**src/rtl/sdf_pkg.sv**
```systemverilog
// -----------------------------------------------------------------------------
// sdf_pkg
// Shared definitions for the SDF NTT stage controllers:
//   state_t    - controller FSM encoding (2 bits)
//   clog2      - ceiling log2, used for counter widths
//   HALF_SPAN  - butterfly half-span D = N >> (STAGE+1)
//   STAGE_LAT  - input-to-output latency of one stage, D + 1 + DELAY_BTF
// -----------------------------------------------------------------------------
package sdf_pkg;

    typedef enum logic [1:0] {
        ST_IDLE  = 2'd0,
        ST_RUN   = 2'd1,
        ST_FLUSH = 2'd2,
        ST_DRAIN = 2'd3
    } state_t;

    function automatic int clog2(input int value);
        int r;
        r = 0;
        while ((1 << r) < value) begin
            r = r + 1;
        end
        return r;
    endfunction

    function automatic int HALF_SPAN(input int logn, input int stage);
        return (1 << logn) >> (stage + 1);
    endfunction

    function automatic int STAGE_LAT(input int logn, input int stage, input int delay_btf);
        return HALF_SPAN(logn, stage) + 1 + delay_btf;
    endfunction

endpackage

```
**src/rtl/shiftreg.sv**
```systemverilog
// -----------------------------------------------------------------------------
// shiftreg
// Fixed-length delay line of DEPTH registers, WIDTH bits wide.
//   clk   in   clock
//   rst   in   asynchronous active-low reset, clears every stage
//   clr   in   synchronous clear of every stage (discards in-flight data)
//   din   in   WIDTH  data entering the line
//   dout  out  WIDTH  din delayed by DEPTH cycles
// -----------------------------------------------------------------------------
module shiftreg #(
    parameter int WIDTH = 1,
    parameter int DEPTH = 1
) (
    input  logic             clk,
    input  logic             rst,
    input  logic             clr,
    input  logic [WIDTH-1:0] din,
    output logic [WIDTH-1:0] dout
);

    logic [WIDTH-1:0] stage_reg [DEPTH];

    always_ff @(posedge clk or negedge rst) begin
        if (!rst) begin
            for (int i = 0; i < DEPTH; i++) begin
                stage_reg[i] <= '0;
            end
        end else if (clr) begin
            for (int i = 0; i < DEPTH; i++) begin
                stage_reg[i] <= '0;
            end
        end else begin
            stage_reg[0] <= din;
            for (int i = 1; i < DEPTH; i++) begin
                stage_reg[i] <= stage_reg[i-1];
            end
        end
    end

    assign dout = stage_reg[DEPTH-1];

endmodule

```
**src/rtl/sdf_btf_ctrl.sv**
```systemverilog
// -----------------------------------------------------------------------------
// sdf_btf_ctrl
// Stage controller for one single-path delay feedback NTT stage (CT butterfly).
// Counts the samples of one transform and drives the stage control signals.
//   clk        in   clock
//   rst        in   asynchronous active-low reset
//   start      in   request a transform (sampled only in IDLE)
//   intt       in   1 = inverse transform, latched on accepted start
//   in_valid   in   input sample present; must be contiguous for N cycles
//   busy       out  1 in every state except IDLE
//   fb_sel     out  1 = butterfly consumes, 0 = input written to the FIFO
//   tw_addr    out  LOGN  {intt, twiddle index}; MSB selects the ROM bank
//   out_sel    out  1 = output from butterfly out_a, 0 = from FIFO head
//   out_valid  out  stage output sample valid
//   done       out  one-cycle pulse after the last output sample
//   err        out  sticky: in_valid dropped mid-transform
// -----------------------------------------------------------------------------
module sdf_btf_ctrl
    import sdf_pkg::*;
#(
    parameter int LOGN      = 12,
    parameter int STAGE     = 0,
    parameter int DELAY_BTF = 7
) (
    input  logic            clk,
    input  logic            rst,
    input  logic            start,
    input  logic            intt,
    input  logic            in_valid,
    output logic            busy,
    output logic            fb_sel,
    output logic [LOGN-1:0] tw_addr,
    output logic            out_sel,
    output logic            out_valid,
    output logic            done,
    output logic            err
);

    localparam int N      = 1 << LOGN;
    localparam int D      = HALF_SPAN(LOGN, STAGE);
    localparam int KW     = LOGN + 1;
    localparam int IW     = LOGN - 1;
    localparam int PH_BIT = LOGN - 1 - STAGE;
    localparam int DW     = clog2(DELAY_BTF + 1);

    localparam logic [KW-1:0] IDX_MASK    = KW'(D - 1);
    localparam logic [KW-1:0] K_D         = KW'(D);
    localparam logic [KW-1:0] K_LAST      = KW'(N - 1);
    localparam logic [KW-1:0] K_FLUSH_END = KW'(N + D - 1);
    localparam logic [DW-1:0] DRAIN_LAST  = DW'(DELAY_BTF);

    if (STAGE >= LOGN || STAGE < 0 || LOGN < 2 || DELAY_BTF < 1) begin : g_param_check
        $error("sdf_btf_ctrl: illegal parameters LOGN=%0d STAGE=%0d DELAY_BTF=%0d",
               LOGN, STAGE, DELAY_BTF);
    end

    state_t          state_reg;
    logic [KW-1:0]   k_reg;
    logic [DW-1:0]   drain_reg;
    logic            intt_reg;
    logic            valid_reg;
    logic [IW-1:0]   idx_shift;
    logic            abort;
    logic [1:0]      sr_out;

    // Twiddle index: position inside the half-span, scaled by the stage's
    // twiddle stride. idx < D so the shifted value never exceeds IW bits.
    assign idx_shift = IW'((k_reg & IDX_MASK) << STAGE);

    // A missing sample in RUN aborts the transform; the delayed control
    // pipeline is wiped so no partial transform is reported as valid.
    assign abort = (state_reg == ST_RUN) && !in_valid;

    always_ff @(posedge clk or negedge rst) begin
        if (!rst) begin
            state_reg <= ST_IDLE;
            k_reg     <= '0;
            drain_reg <= '0;
            intt_reg  <= 1'b0;
            valid_reg <= 1'b0;
            busy      <= 1'b0;
            fb_sel    <= 1'b0;
            tw_addr   <= '0;
            done      <= 1'b0;
            err       <= 1'b0;
        end else begin
            done      <= 1'b0;
            fb_sel    <= 1'b0;
            valid_reg <= 1'b0;
            case (state_reg)
                ST_IDLE: begin
                    if (start) begin
                        intt_reg  <= intt;
                        k_reg     <= '0;
                        err       <= 1'b0;
                        busy      <= 1'b1;
                        state_reg <= ST_RUN;
                    end
                end
                ST_RUN: begin
                    if (in_valid) begin
                        fb_sel    <= k_reg[PH_BIT];
                        tw_addr   <= {intt_reg, idx_shift};
                        // The first D samples only fill the delay line.
                        valid_reg <= (k_reg >= K_D);
                        k_reg     <= k_reg + 1'b1;
                        if (k_reg == K_LAST) begin
                            state_reg <= ST_FLUSH;
                        end
                    end else begin
                        err       <= 1'b1;
                        busy      <= 1'b0;
                        state_reg <= ST_IDLE;
                    end
                end
                ST_FLUSH: begin
                    // Phase 0 with zero input pushes the last D stored out_b
                    // values out of the delay line.
                    tw_addr   <= {intt_reg, idx_shift};
                    valid_reg <= 1'b1;
                    k_reg     <= k_reg + 1'b1;
                    if (k_reg == K_FLUSH_END) begin
                        drain_reg <= '0;
                        state_reg <= ST_DRAIN;
                    end
                end
                ST_DRAIN: begin
                    if (drain_reg == DRAIN_LAST) begin
                        busy      <= 1'b0;
                        done      <= 1'b1;
                        state_reg <= ST_IDLE;
                    end else begin
                        drain_reg <= drain_reg + 1'b1;
                    end
                end
                default: begin
                    state_reg <= ST_IDLE;
                end
            endcase
        end
    end

    // Both delayed controls travel through the butterfly latency together.
    shiftreg #(
        .WIDTH (2),
        .DEPTH (DELAY_BTF)
    ) u_btf_delay (
        .clk  (clk),
        .rst  (rst),
        .clr  (abort),
        .din  ({fb_sel, valid_reg}),
        .dout (sr_out)
    );

    assign out_sel   = sr_out[1];
    assign out_valid = sr_out[0];

endmodule
```
**config.mk**
```make
export PLATFORM = asap7
export DESIGN_NAME = sdf_btf_ctrl
export DESIGN_NICKNAME = d
export VERILOG_FILES = /design/src/rtl/sdf_pkg.sv /design/src/rtl/shiftreg.sv /design/src/rtl/sdf_btf_ctrl.sv
export SDC_FILE = /design/constraint.sdc
export NUM_CORES = 1
export LEC_CHECK = 0
export BUFFER_PORTS_ARGS = -buffer_cell BUFx2_ASAP7_75t_R
export CAP_MARGIN = 20
export CORE_UTILIZATION = 57
export CORNER = TC
export DETAILED_ROUTE_END_ITERATION = 10
export PLACE_DENSITY = 0.79
export SETUP_SLACK_MARGIN = 15.0
export SLEW_MARGIN = 20
export SYNTH_ARGS = -nofsm -noshare
export SYNTH_HDL_FRONTEND = slang
export SYNTH_SLANG_ARGS = --single-unit
```
**constraint.sdc**
```tcl
# times in ps, capacitances in fF
create_clock -name clk -period 341 [get_ports clk]
set_clock_uncertainty 15 [all_clocks]
set_input_delay 68.2 -clock clk [delete_from_list [all_inputs] [get_ports clk]]
set_output_delay 68.2 -clock clk [all_outputs]
set_load 1 [all_outputs]
```
# Word-level counts from Yosys, hierarchy flattened
# Index checks and enable logic that the tools add are counted.
dict set report word_totals {
  reg_bits 50
  latchBits 0
  mem_bits_rw 0
  mem_bits_ro 0
  output_inout_bits 18
  elab_cells 76
  mem_count 0
}
dict set report op_classes {
  addsub 2
  n_mul 0
  div_mod_pow 0
  magnitude_cmp 1
  eq_ne 13
  n_shift 0
  mux 28
  bitwise 0
  reduce_logical 15
}
# cell count
set op_table {}
lappend op_table {{one-hot mux 13 bit (3 select lines)} 1}
lappend op_table {{two-way mux 13 bit} 2}
lappend op_table {{one-hot mux 12 bit (2 select lines)} 1}
lappend op_table {{two-way mux 14 bit} 1}
lappend op_table {{adder 13 x 1 -> 13 bit (second input constant)} 1}
lappend op_table {{== test 13 x 12 -> 1 bit (second input constant)} 1}
lappend op_table {{== test 13 bit (second input constant)} 1}
lappend op_table {{greater-or-equal comparator 13 x 12 -> 1 bit (second input constant)} 1}
lappend op_table {{two-way mux 12 bit} 1}
lappend op_table {{inequality test 2 bit (second input constant)} 6}
lappend op_table {{two-way mux 1 bit} 10}
lappend op_table {{two-way mux 2 bit} 5}
lappend op_table {{AND reduction 3 bit} 3}
lappend op_table {{one-hot mux 2 bit (4 select lines)} 1}
lappend op_table {{AND reduction 4 bit} 2}
lappend op_table {{two-way mux 3 bit} 2}
lappend op_table {{one-hot mux 3 bit (2 select lines)} 1}
lappend op_table {{nonzero test 2 bit} 3}
lappend op_table {{nonzero test 3 bit} 2}
lappend op_table {{== test 2 bit (second input constant)} 2}
lappend op_table {{one-hot mux 1 bit (2 select lines)} 2}
lappend op_table {{AND reduction 2 bit} 2}
lappend op_table {{adder 3 x 1 -> 3 bit (second input constant)} 1}
lappend op_table {{== test 3 bit (second input constant)} 1}
lappend op_table {{6 further kinds} 6}

# Depth between registers and ports, before layout
# Gate-level depths: netlist of run 1.
dict set report depth {
  ltp_word 4
  mapped_depth 7
  ltp_nobuf 5
}

# By module
# From an unflattened synthesis of run 1, not the netlist that was laid out.
dict set report unflattened {
  hier_cells 224
  hier_area_um2 34.146
}
# module instances cells_per_inst area_each_um2 seq_area_each_um2
set modules_own_cells {}
lappend modules_own_cells {sdf_btf_ctrl 1 189 26.448 13.647}
lappend modules_own_cells {shiftreg 1 35 7.698 5.307}

# Least setup slack after synthesis of run 1
# Ideal clock, no wire load.
dict set report synth_path {
  path_type {flip-flop to flip-flop}
  from {register state_reg[0]}
  to {register k_reg[7]}
  t_arrival_ps 241.5
  t_required_ps 306.1
  path_slack_ps 64.5
  stages_incl_launch_ff 8
  path_buffers 2
  period_less_slack_ps 276.5
  cell_sequence {DFFASRHQNx1 -> BUFx6f -> AND2x4 -> AO21x1 -> BUFx3 -> OR5x1 -> NAND2x1 -> AND3x2}
}
dict set report synth_between {
  elab_chain_cells 3
}
# element line_no
set synth_rtl {}
lappend synth_rtl {{from (decl)} sdf_btf_ctrl.sv:57} ;# state_t state_reg;
lappend synth_rtl {{from (signal assigned)} sdf_btf_ctrl.sv:76} ;# state_reg <= ST_IDLE;
lappend synth_rtl {{from (signal assigned)} sdf_btf_ctrl.sv:97} ;# state_reg <= ST_RUN;
lappend synth_rtl {{from (signal assigned)} sdf_btf_ctrl.sv:108} ;# state_reg <= ST_FLUSH;
lappend synth_rtl {{== test 2 x 1 -> 1 bit, or another cell as far along} sdf_btf_ctrl.sv:90} ;# case (state_reg)
lappend synth_rtl {{inequality test 2 bit (no source line) / nonzero test 3 bit (equally long branches)} n/a}
lappend synth_rtl {{AND reduction 3 bit (no source line)} n/a}
lappend synth_rtl {{to (signal assigned)} sdf_btf_ctrl.sv:106} ;# k_reg <= k_reg + 1'b1;
lappend synth_rtl {{to (signal assigned)} sdf_btf_ctrl.sv:121} ;# k_reg <= k_reg + 1'b1;
lappend synth_rtl {{to (decl)} sdf_btf_ctrl.sv:58} ;# logic [KW-1:0] k_reg;
# Parallel ways exist; a longest one is shown, timed or not.
# A chain may end at the register's enable or synchronous reset.

# Final worst setup path of run 1
# Ends and elaborated chain as after synthesis.

==> impl_table.tex, run 1 <==
\begin{tabular}{lr}
\hline
Metric & Value \\
\hline
\multicolumn{2}{l}{\textbf{Final layout}} \\
\quad Area of the multi-input gates & approximately 12 sq um \\
\quad Number of flip-flops under the largest register name & 13 \\
\quad Sequential cell area & around 19 sq um \\
\quad Number of filler cells placed in the layout & between 200 and 300 \\
\quad Antenna diode count & 0 \\
\quad Area Growth Syn to Fin & 17.9\% \\
\quad Number of nets in the layout & 283 \\
\quad Final cell area excluding filler cells & around 39 sq um \\
\quad Proportion of layout cells with a drive suffix above 1 & 24.4\% \\
\multicolumn{2}{l}{\textbf{Placement}} \\
\quad GPL Wtd Cong & 0.506 \\
\quad DP Area & $\sim$37 sq um \\
\quad Port Buf Inserts & 22 \\
\quad HPWL Detailed & 332 um \\
\multicolumn{2}{l}{\textbf{Yosys}} \\
\quad Number of instances in the synthesized netlist & 202 \\
\quad Part of the Yosys area used for sequential elements & 57.9\% \\
\quad Post-synthesis area per instance & $\sim$0.16 sq um \\
\quad Netlist area before placement & 32.7 sq um \\
\quad Count of state elements after synthesis & 50 \\
\quad Biggest area consumer among synthesized cells & DFFASRHQNx1 \\
\quad Yosys Warn Count & 1 \\
\quad Synth top area cells & DFFASRHQNx1 58\%, NOR2x1 5.3\%, NAND2x1 4.8\% \\
\quad Count of unique library cells instantiated by Yosys & 29 \\
\quad Area fraction of the dominant cell type after synthesis & roughly 58\% \\
\multicolumn{2}{l}{\textbf{STA}} \\
\quad Achievable frequency & roughly 3.2 GHz \\
\quad Unrepaired setup endpoints after global routing & no \\
\quad Final setup violation count & 0 \\
\quad Post-Route Setup TNS & 0 ps \\
\quad Hold violation total from the final report & 0 \\
\quad Worst Max-Slew Pin Slew & around 210 ps \\
\quad Final Max Tran Viols & 0 \\
\quad Final Cycle Share & between 90 and 100\% \\
\quad Time the final worst path needs with I/O delays and setup & 311 ps \\
\quad Worst-case headroom to the max-slew limit & about 33\% \\
\multicolumn{2}{l}{\textbf{Clocking}} \\
\quad Clock latency at the later pin of the worst-skew pair & between 50 and 60 ps \\
\quad Clock tree root buffer cell & BUFx2 \\
\quad Number of clock sinks & 50 \\
\quad Number of cells upsized or downsized after cts & 0 \\
\quad TritonCTS clock tree & done \\
\quad Setup Buffers After CTS & 0 \\
\quad H-tree Lvls & 2 \\
\quad CTS Hold Buffers Added & 0 \\
\quad Num CTS Buffers & 5 \\
\quad Maximum number of buffers from clock root to sink & 2 \\
\quad Clock-pin slew of the registers on the worst-case setup and hold paths & between 40 and 50 ps \\
\multicolumn{2}{l}{\textbf{Detailed routing}} \\
\quad Post-detailed-route DRC marker count & 0 \\
\quad Routed length per instance & $\sim$1.4 um \\
\quad Vias per inst & 5.77 \\
\quad Post-route antenna net violation count & 0 \\
\quad Post-Route WL & roughly 460 um \\
\quad Number of vias after detailed routing & 1,923 \\
\quad DRC violation total after the first TritonRoute iteration & 33 \\
\quad DR pass1 iterations & 2 \\
\multicolumn{2}{l}{\textbf{Outcome}} \\
\quad Run status & completed \\
\multicolumn{2}{l}{\textbf{Setup path}} \\
\quad Type of destination of the critical path & register \\
\quad Start-to-end type of the worst setup path & reg2reg \\
\quad Critical Path Source Type & register \\
\quad Crit Path Max Fanout & 10 \\
\quad CP Data Required Time & approximately 370 ps \\
\quad Arrival time at the worst endpoint & about 340 ps \\
\multicolumn{2}{l}{\textbf{Power}} \\
\quad Worst supply voltage drop on vdd & between 0.004 and 0.005 V \\
\quad Cell area power density & 15,300 nW/um\^{}2 \\
\quad Standby leakage power & approximately 24 nW \\
\multicolumn{2}{l}{\textbf{Global route}} \\
\quad GRT Total Usage & under 10\% \\
\quad Global-route wire length before repair & about 800 um \\
\quad Overflow left after global routing & 0 \\
\quad Number of global-route vias before repair & around 1,800 \\
\quad Maximum number of pins on one net before global-route repair & 51 \\
\multicolumn{2}{l}{\textbf{Floorplanning}} \\
\quad Standard-cell rows & 27 \\
\quad Core region area & roughly 55 sq um \\
\quad Die X & $\sim$9.6 um \\
\quad Die Ht & 9.58 um \\
\quad Initial core utilization & approximately three fifths \\
\quad Full die area & around 92 sq um \\
\quad I/O pin count & 23 \\
\multicolumn{2}{l}{\textbf{Run}} \\
\quad Max-cap violations & 0 \\
\multicolumn{2}{l}{\textbf{Min path}} \\
\quad Hold/Removal Path Class & in2reg \\
\hline
\end{tabular}
[per-layer routing]
layer	global-route usage [%]	wire, um	share of wire [%]
M2	15.9	168	37
M3	13.6	236	52
M4	2.33	38	8.3
M5	2.05	13	2.8
M6	0	0	0
M7	0	0	0
[cell usage after synthesis (all sizes together)]
master,number
DFFASRHQN,50
INV,29
NOR2,20
NAND2,19
OA21,13
BUF,9
AND2,8
AO21,8
OR3,7
AND3,6
AOI21,5
OAI21,4
OR4,4
OR5,4
XNOR2,4
OAI22,3
OR2,3
XOR2,2
AO22,1
AOI211,1
NOR3,1
TIEHI,1
[cells in the final DEF, fill, tap and decap left out, drive strengths merged]
master	instances
DFFASRHQN	50
OAI21	4
INV	30
AO22	1
BUF	36
OR2	3
OR4	4
AND2	8
NOR3	1
OR3	7
AOI21	5
XNOR2	4
OR5	4
NOR2	20
OA21	13
AOI211	1
TIEHI	50
NAND2	19
AND3	6
XOR2	2
AO21	8
OAI22	3
[cell families (layout without fill, tap and decap cells)]
logic type	count (synthesis)	in the layout	share of synthesized area, %
other	1	50	0.134
AOI/OAI and AO/OA	35	35	11.7
xor gates and xnor gates	6	6	3.03
buffers and inverters	38	66	6.86
and+or+nand+nor	72	72	20.4
DFF	50	50	57.9
[through the flow]
| step | power, mW | std cells | worst slack, ps | utilization, % | hold slack [ps] |
|---|---|---|---|---|---|
| CTS | 0.586 | 330 | 23.3 | 70.1 | 8.89 |
| global route | 0.616 | 333 | 23.4 | 70.5 | 6.99 |
| floorplan | 0.460 | 251 | 64.5 | - | 32.0 |
| finish | 0.590 | 333 | 30.1 | 70.5 | 10.3 |
| detailed placement | 0.498 | 322 | 31.2 | 68.5 | 38.4 |
| global placement | 0.494 | 322 | 34.5 | 68.5 | 38.5 |
[final timing paths]
kind	start	depth (start not counted)	endpoint	slack (ps)
max	state_reg[0]	5	k_reg[7]	30
min	intt	2	intt_reg	10
max reg2reg	state_reg[0]	5	k_reg[7]	30
min reg2reg	u_btf_delay.stage_reg[2]	1	u_btf_delay.dout[0]	32
max in group asynchronous	rst	1	k_reg[7]	235
min in group asynchronous	rst	1	drain_reg[0]	29
[worst max-delay path, cell delays in order (launching register included)]
cell	delay (ps)
DFFASRHQNx1	90
AND2x4	35
AO21x1	47
OR5x1	61
NAND2x1	14
AND3x2	29
[layout make-up]
class                   count  share of cell area [%]
clock inverters             1                   0.227
well taps                  54                    4.08
multi-input cells         113                    29.8
flip-flops and latches     50                    49.1
tie cells                  50                    5.67
clock buffers               7                    1.93
repair buffers             29                    5.89
inverters                  29                    3.29
[power breakdown]
part / leakage [nW] / internal [mW] / switching [mW]
registers: 7.99 / 0.201 / 0.0234
clock network: 0.989 / 0.0385 / 0.0532
logic: 14.5 / 0.131 / 0.143
No activity file was read; power rests on OpenSTA's default activity.
==> inputs of run 2 (changes only) <==
--- a/config.mk
+++ b/config.mk
@@ -11,6 +11,7 @@
 export CORNER = TC
 export DETAILED_ROUTE_END_ITERATION = 10
 export PLACE_DENSITY = 0.79
+export RECOVER_POWER = 100
 export SETUP_SLACK_MARGIN = 15.0
 export SLEW_MARGIN = 20
 export SYNTH_ARGS = -nofsm -noshare
==> constraint.sdc (replaced) <==
# times in ps, capacitances in fF
create_clock -name clk -period 341 [get_ports clk]
set_clock_uncertainty 15 [all_clocks]
set_input_delay 68.2 -clock clk [delete_from_list [all_inputs] [get_ports clk]]
set_output_delay 68.2 -clock clk [all_outputs]
set_load 2 [all_outputs]
==> run 2 against run 1 <==
Hold slack better by 0.072 ps. Sequential cell count unchanged. First-iteration DRC count did not move. Wire length down 0.22%. Via count decreased by 0.10%. Setup slack improved by 0.32 ps. Sequential share of layout area grew 0.056 points.
==> impl_table.tex, run 2 (synthesized netlist as in run 1, its figures left out) <==
\begin{tabular}{lr}
\hline
Metric & Value \\
\hline
\multicolumn{2}{l}{\textbf{Detailed routing}} \\
\quad DRC violation total after the first TritonRoute iteration & 33 \\
\quad Vias per inst & between 5 and 6 \\
\quad Number of vias after detailed routing & 1,921 \\
\quad DR pass1 iterations & 2 \\
\quad Post-Route WL & roughly 460 um \\
\quad Post-detailed-route DRC marker count & 0 \\
\quad Post-route antenna net violation count & 0 \\
\quad Routed length per instance & $\sim$1.4 um \\
\multicolumn{2}{l}{\textbf{Floorplanning}} \\
\quad Die Ht & $\sim$9.6 um \\
\quad Initial core utilization & roughly three fifths \\
\quad Full die area & $\sim$90 sq um \\
\quad I/O pin count & 23 \\
\quad Die X & 9.58 um \\
\quad Standard-cell rows & 27 \\
\quad Core region area & between 50 and 60 sq um \\
\multicolumn{2}{l}{\textbf{STA}} \\
\quad Hold violation total from the final report & 0 \\
\quad Achievable frequency & $\sim$3.2 GHz \\
\quad Post-Route Setup TNS & 0 ps \\
\quad Final Cycle Share & roughly 90\% \\
\quad Time the final worst path needs with I/O delays and setup & 311 ps \\
\quad Final critical-path setup slack & 30.4 ps \\
\quad Unrepaired setup endpoints after global routing & no \\
\quad Final setup violation count & 0 \\
\quad Worst Max-Slew Pin Slew & between 200 and 250 ps \\
\quad Worst-case headroom to the max-slew limit & between 30 and 40\% \\
\quad Final Max Tran Viols & 0 \\
\multicolumn{2}{l}{\textbf{Run}} \\
\quad Max-cap violations & 0 \\
\multicolumn{2}{l}{\textbf{Global route}} \\
\quad Global-route wire length before repair & roughly 800 um \\
\quad Overflow left after global routing & 0 \\
\quad Number of global-route vias before repair & approximately 1,800 \\
\quad GRT Total Usage & slightly below 7\% \\
\quad Maximum number of pins on one net before global-route repair & 51 \\
\multicolumn{2}{l}{\textbf{Setup path}} \\
\quad Type of destination of the critical path & register \\
\quad Arrival time at the worst endpoint & $\sim$340 ps \\
\quad Beginning of the worst register-to-register path & state\_reg[0] \\
\quad Crit Path Max Fanout & 10 \\
\quad R2r worst-path depth & 5 \\
\quad Terminus of the critical flop-to-flop path & k\_reg[7] \\
\quad Setup slack of the worst register-to-register path & around 30 ps \\
\quad Start-to-end type of the worst setup path & reg2reg \\
\quad Critical Path Source Type & register \\
\quad CP Data Required Time & around 370 ps \\
\quad Origin of the worst setup path & state\_reg[0] \\
\multicolumn{2}{l}{\textbf{Placement}} \\
\quad DP Area & 37.5 sq um \\
\quad HPWL Detailed & 332 um \\
\quad Minimum setup slack after placement & $\sim$31 ps \\
\quad GPL Wtd Cong & $\sim$0.5 \\
\quad Port Buf Inserts & 22 \\
\quad Inst Count DP & approximately 320 \\
\multicolumn{2}{l}{\textbf{Final layout}} \\
\quad Most frequent cells in the layout & 50 x DFFASRHQNx1, 50 x TIEHIx1, 29 x INVx1, 29 x BUFx2, 20 x NOR2x1 \\
\quad Final Non-Filler Cells & 333 \\
\quad Antenna diode count & 0 \\
\quad Proportion of layout cells with a drive suffix above 1 & around a quarter \\
\quad Area Growth Syn to Fin & 17.7\% \\
\quad Number of flip-flops under the largest register name & 13 \\
\quad Number of nets in the layout & 283 \\
\quad Final cell area excluding filler cells & between 30 and 40 sq um \\
\multicolumn{2}{l}{\textbf{Min path}} \\
\quad Start point of the worst hold path & intt \\
\quad Hold Path Cell Cnt & 2 \\
\quad Hold/Removal Path Class & in2reg \\
\quad Hold path endpoint & intt\_reg \\
\multicolumn{2}{l}{\textbf{Clocking}} \\
\quad Num CTS Buffers & 5 \\
\quad H-tree Lvls & 2 \\
\quad Clock-pin slew of the registers on the worst-case setup and hold paths & 44 ps \\
\quad Number of cells upsized or downsized after cts & 0 \\
\quad Maximum number of buffers from clock root to sink & 2 \\
\quad Clock latency at the later pin of the worst-skew pair & between 50 and 60 ps \\
\quad Clock tree root buffer cell & BUFx2 \\
\quad Number of clock sinks & 50 \\
\quad TritonCTS clock tree & done \\
\quad CTS Hold Buffers Added & 0 \\
\multicolumn{2}{l}{\textbf{Power}} \\
\quad Worst supply voltage drop on vdd & between 0.004 and 0.005 V \\
\quad Cell area power density & approximately 16,000 nW/um\^{}2 \\
\quad Total power & roughly 0.6 mW \\
\quad Standby leakage power & 23.4 nW \\
\multicolumn{2}{l}{\textbf{Outcome}} \\
\quad Run status & completed \\
\hline
\end{tabular}
[run 2: cell types whose count changed in the layout (fill, tap and decap cells not counted)]
cell   change
BUFx2      +2
OR4x2      -1
BUFx3      -2
OR4x1      +1
[run 2: how the worst max path moves through the flow]
stage	cells after the start	slack, ps	endpoint
floorplan	7	65	k_reg[7]
global placement	5	35	k_reg[7]
detailed placement	5	31	k_reg[7]
CTS	5	23	k_reg[7]
global route	5	24	k_reg[5]
finish	5	30	k_reg[7]
[run 2: cell type report]
class                      instances  area [sq um]
inverter                          29          1.27
tap                               54          1.57
timing repair buffer              29          2.25
multi-input combinational        113          11.5
tie                               50          2.19
sequential                        50          19.0
clock buffer                       7         0.744
clock inverter                     1        0.0875
fill                             289          16.2
[run 2: routing by layer]
metal	track usage (%)	vias to the layer above	wire, um
M2	15.9	1086	167
M5	2.05	0	13
M4	2.33	17	38
M3	13.6	80	236
M1	-	738	-
M6	0	0	0
M7	0	-	0
[run 2: stage by stage]
stage                     util, %  hold slack, ps
after detailed placement     68.5            38.4
final                        70.5            10.4
after global routing         70.5            6.99
after global placement       68.5            38.5
after CTS                    70.1            8.89
after floorplan                 -            32.0
[run 2: power by group]
part / internal [mW] / leakage (nW) / total, mW / switching, mW
sequential: 0.201 / 7.99 / 0.225 / 0.0233
combinational: 0.130 / 14.4 / 0.283 / 0.153
clock: 0.0385 / 0.989 / 0.0918 / 0.0532
[run 2: timing repair]
item	in CTS	in global routing
endpoints found under the hold margin	0	0
setup buffers	0	3
endpoints found under the setup margin	0	2
[run 2: critical path, stage by stage (launching register included)]
cell	delay [ps]
DFFASRHQNx1	90
AND2x4	35
AO21x1	47
OR5x1	61
NAND2x1	14
AND3x2	29
==> inputs of run 3 (changes only) <==
--- a/config.mk
+++ b/config.mk
@@ -5,12 +5,13 @@
 export SDC_FILE = /design/constraint.sdc
 export NUM_CORES = 1
 export LEC_CHECK = 0
-export BUFFER_PORTS_ARGS = -buffer_cell BUFx2_ASAP7_75t_R
 export CAP_MARGIN = 20
+export CORE_MARGIN = 2.5
 export CORE_UTILIZATION = 57
 export CORNER = TC
 export DETAILED_ROUTE_END_ITERATION = 10
-export PLACE_DENSITY = 0.79
+export DONT_BUFFER_PORTS = 1
+export PLACE_DENSITY = 0.75
 export RECOVER_POWER = 100
 export SETUP_SLACK_MARGIN = 15.0
 export SLEW_MARGIN = 20
==> run 3 against run 2 <==
Clock-buffer cell count shrank 1. Clock power is 6.0% lower. Sequential cell count stayed put. Sequential power barely moved. Largest cell class unchanged.
==> impl_table.tex, run 3 (synthesized netlist as in run 1, its figures left out) <==
\begin{tabular}{lr}
\hline
Metric & Value \\
\hline
\multicolumn{2}{l}{\textbf{Detailed routing}} \\
\quad Post-route antenna net violation count & 0 \\
\quad Post-Route WL & 476 um \\
\quad Post-detailed-route DRC marker count & 0 \\
\quad DRC violation total after the first TritonRoute iteration & 52 \\
\quad Number of vias after detailed routing & $\sim$1,800 \\
\quad Vias per inst & 5.90 \\
\quad DR pass1 iterations & 2 \\
\quad Routed length per instance & roughly 1.5 um \\
\multicolumn{2}{l}{\textbf{Floorplanning}} \\
\quad Core region area & between 50 and 60 sq um \\
\quad I/O pin count & 23 \\
\quad Die Ht & 12.6 um \\
\quad Standard-cell rows & 27 \\
\quad Full die area & between 150 and 200 sq um \\
\quad Initial core utilization & between 50\% and 60\% \\
\quad Die X & approximately 13 um \\
\multicolumn{2}{l}{\textbf{Setup path}} \\
\quad Crit Path Max Fanout & 14 \\
\quad CP Data Required Time & 367 ps \\
\quad Setup slack of the worst register-to-register path & roughly 20 ps \\
\quad Type of destination of the critical path & register \\
\quad R2r worst-path depth & 5 \\
\quad Arrival time at the worst endpoint & between 300 and 400 ps \\
\quad Critical Path Source Type & register \\
\quad Beginning of the worst register-to-register path & state\_reg[0] \\
\quad Terminus of the critical flop-to-flop path & tw\_addr[5] \\
\quad Start-to-end type of the worst setup path & reg2reg \\
\multicolumn{2}{l}{\textbf{Global route}} \\
\quad Global-route wire length before repair & roughly 800 um \\
\quad Number of global-route vias before repair & $\sim$1,600 \\
\quad Overflow left after global routing & 0 \\
\quad GRT Total Usage & under 10\% \\
\quad Maximum number of pins on one net before global-route repair & slightly above 50 \\
\multicolumn{2}{l}{\textbf{STA}} \\
\quad Post-Route Setup TNS & 0 ps \\
\quad Worst-case headroom to the max-slew limit & $\sim$32\% \\
\quad Achievable frequency & just over 3 GHz \\
\quad Final setup violation count & 0 \\
\quad Unrepaired setup endpoints after global routing & no \\
\quad Final Cycle Share & 94.1\% \\
\quad Final Max Tran Viols & 0 \\
\quad Worst Max-Slew Pin Slew & 217 ps \\
\quad Time the final worst path needs with I/O delays and setup & $\sim$320 ps \\
\quad Hold violation total from the final report & 0 \\
\multicolumn{2}{l}{\textbf{Min path}} \\
\quad Start point of the worst hold path & intt \\
\quad Hold Path Cell Cnt & 2 \\
\quad Hold/Removal Path Class & in2reg \\
\quad Hold path endpoint & intt\_reg \\
\multicolumn{2}{l}{\textbf{Final layout}} \\
\quad Antenna diode count & 0 \\
\quad Proportion of layout cells with a drive suffix above 1 & 18.1\% \\
\quad Area Growth Syn to Fin & 12.8\% \\
\quad Most frequent cells in the layout & 50 x DFFASRHQNx1, 50 x TIEHIx1, 29 x INVx1 \\
\quad Number of nets in the layout & roughly 260 \\
\quad Number of flip-flops under the largest register name & 13 \\
\multicolumn{2}{l}{\textbf{Power}} \\
\quad Cell area power density & $\sim$15,000 nW/um\^{}2 \\
\quad Switching power share of the total & between 40\% and 50\% \\
\quad Total power & 0.562 mW \\
\quad Share of total power in sequential cells & approximately two fifths \\
\quad Internal power of the cells & $\sim$0.34 mW \\
\quad Share of total power in combinational logic & 44.1\% \\
\quad Worst supply voltage drop on vdd & 0.00426 V \\
\quad Power share of the clock group & between 10\% and 20\% \\
\quad Standby leakage power & 21.5 nW \\
\quad Psw & $\sim$0.23 mW \\
\multicolumn{2}{l}{\textbf{Clocking}} \\
\quad H-tree Lvls & 2 \\
\quad Clock tree root buffer cell & BUFx2 \\
\quad Number of clock sinks & 50 \\
\quad Clock latency at the later pin of the worst-skew pair & $\sim$57 ps \\
\quad TritonCTS clock tree & done \\
\quad Maximum number of buffers from clock root to sink & 2 \\
\quad Clock-pin slew of the registers on the worst-case setup and hold paths & 46 ps \\
\quad Num CTS Buffers & 5 \\
\multicolumn{2}{l}{\textbf{Outcome}} \\
\quad Run status & completed \\
\multicolumn{2}{l}{\textbf{Placement}} \\
\quad HPWL Detailed & between 300 and 400 um \\
\quad Port Buf Inserts & 0 \\
\quad GPL Wtd Cong & roughly 0.53 \\
\multicolumn{2}{l}{\textbf{Run}} \\
\quad Max-cap violations & 0 \\
\hline
\end{tabular}
[run 3: cell count changes in the layout (fill, tap and decap cells not counted)]
cell,delta
BUFx2,-18
BUFx3,-1
BUFx6f,-1
BUFx8,-1
INVx5,+1
[run 3: how the worst max path moves through the flow]
stage	start	to	slack [ps]	depth (start not counted)
after floorplan	state_reg[0]	k_reg[7]	65	7
after global placement	state_reg[1]	k_reg[7]	35	5
after detailed placement	state_reg[1]	k_reg[7]	33	5
after CTS	state_reg[1]	k_reg[5]	21	5
after global routing	state_reg[0]	tw_addr[5]	12	5
final	state_reg[0]	tw_addr[5]	20	5
[run 3: layout make-up]
class,count,area (sq um)
timing repair buffer,9,0.700
inverter,29,1.27
sequential,50,19.0
tap,54,1.57
tie,50,2.19
multi-input combinational,113,11.5
clock inverter,2,0.190
clock buffer,6,0.569
fill,314,17.8
[run 3: stage by stage]
stage	util [%]	hold WS [ps]	worst slack, ps	cells	cell area [sq um]
CTS	67.5	10.5	21.5	312	36.9
global placement	65.8	33.4	35.4	302	36.0
floorplan	-	32.0	64.5	251	34.9
global route	67.5	7.41	11.6	313	36.9
detailed placement	65.8	33.4	32.5	302	36.0
finish	67.5	10.5	20.1	313	36.9
[run 3: metal layers]
layer / GRT usage [%] / wire, um
M2: 7.92 / 179
M3: 7.26 / 233
M4: 1.60 / 46
M5: 1.18 / 17
M6: 0 / 0
M7: 0 / 0
[run 3: power by group through the flow]
stage	Sequential [mW]	Combinational, mW	Clock [mW]
detailed placement	0.235	0.246	0
global placement	0.234	0.243	0
CTS	0.229	0.250	0.0879
finish	0.228	0.248	0.0863
global route	0.230	0.264	0.0932
floorplan	0.225	0.245	0
[run 3: timing repair]
item                                   in CTS  in global routing
hold buffers                                2                  0
gates resized for setup                     0                  0
setup buffers                               0                  1
endpoints found under the hold margin      51                  0
setup endpoints to repair                   0                  9
[run 3: worst max-delay path, stage by stage, from the launching register on]
cell	delay, ps
DFFASRHQNx1	91
BUFx2	36
OR3x1	37
NAND2x2	35
BUFx2	53
OA21x2	32
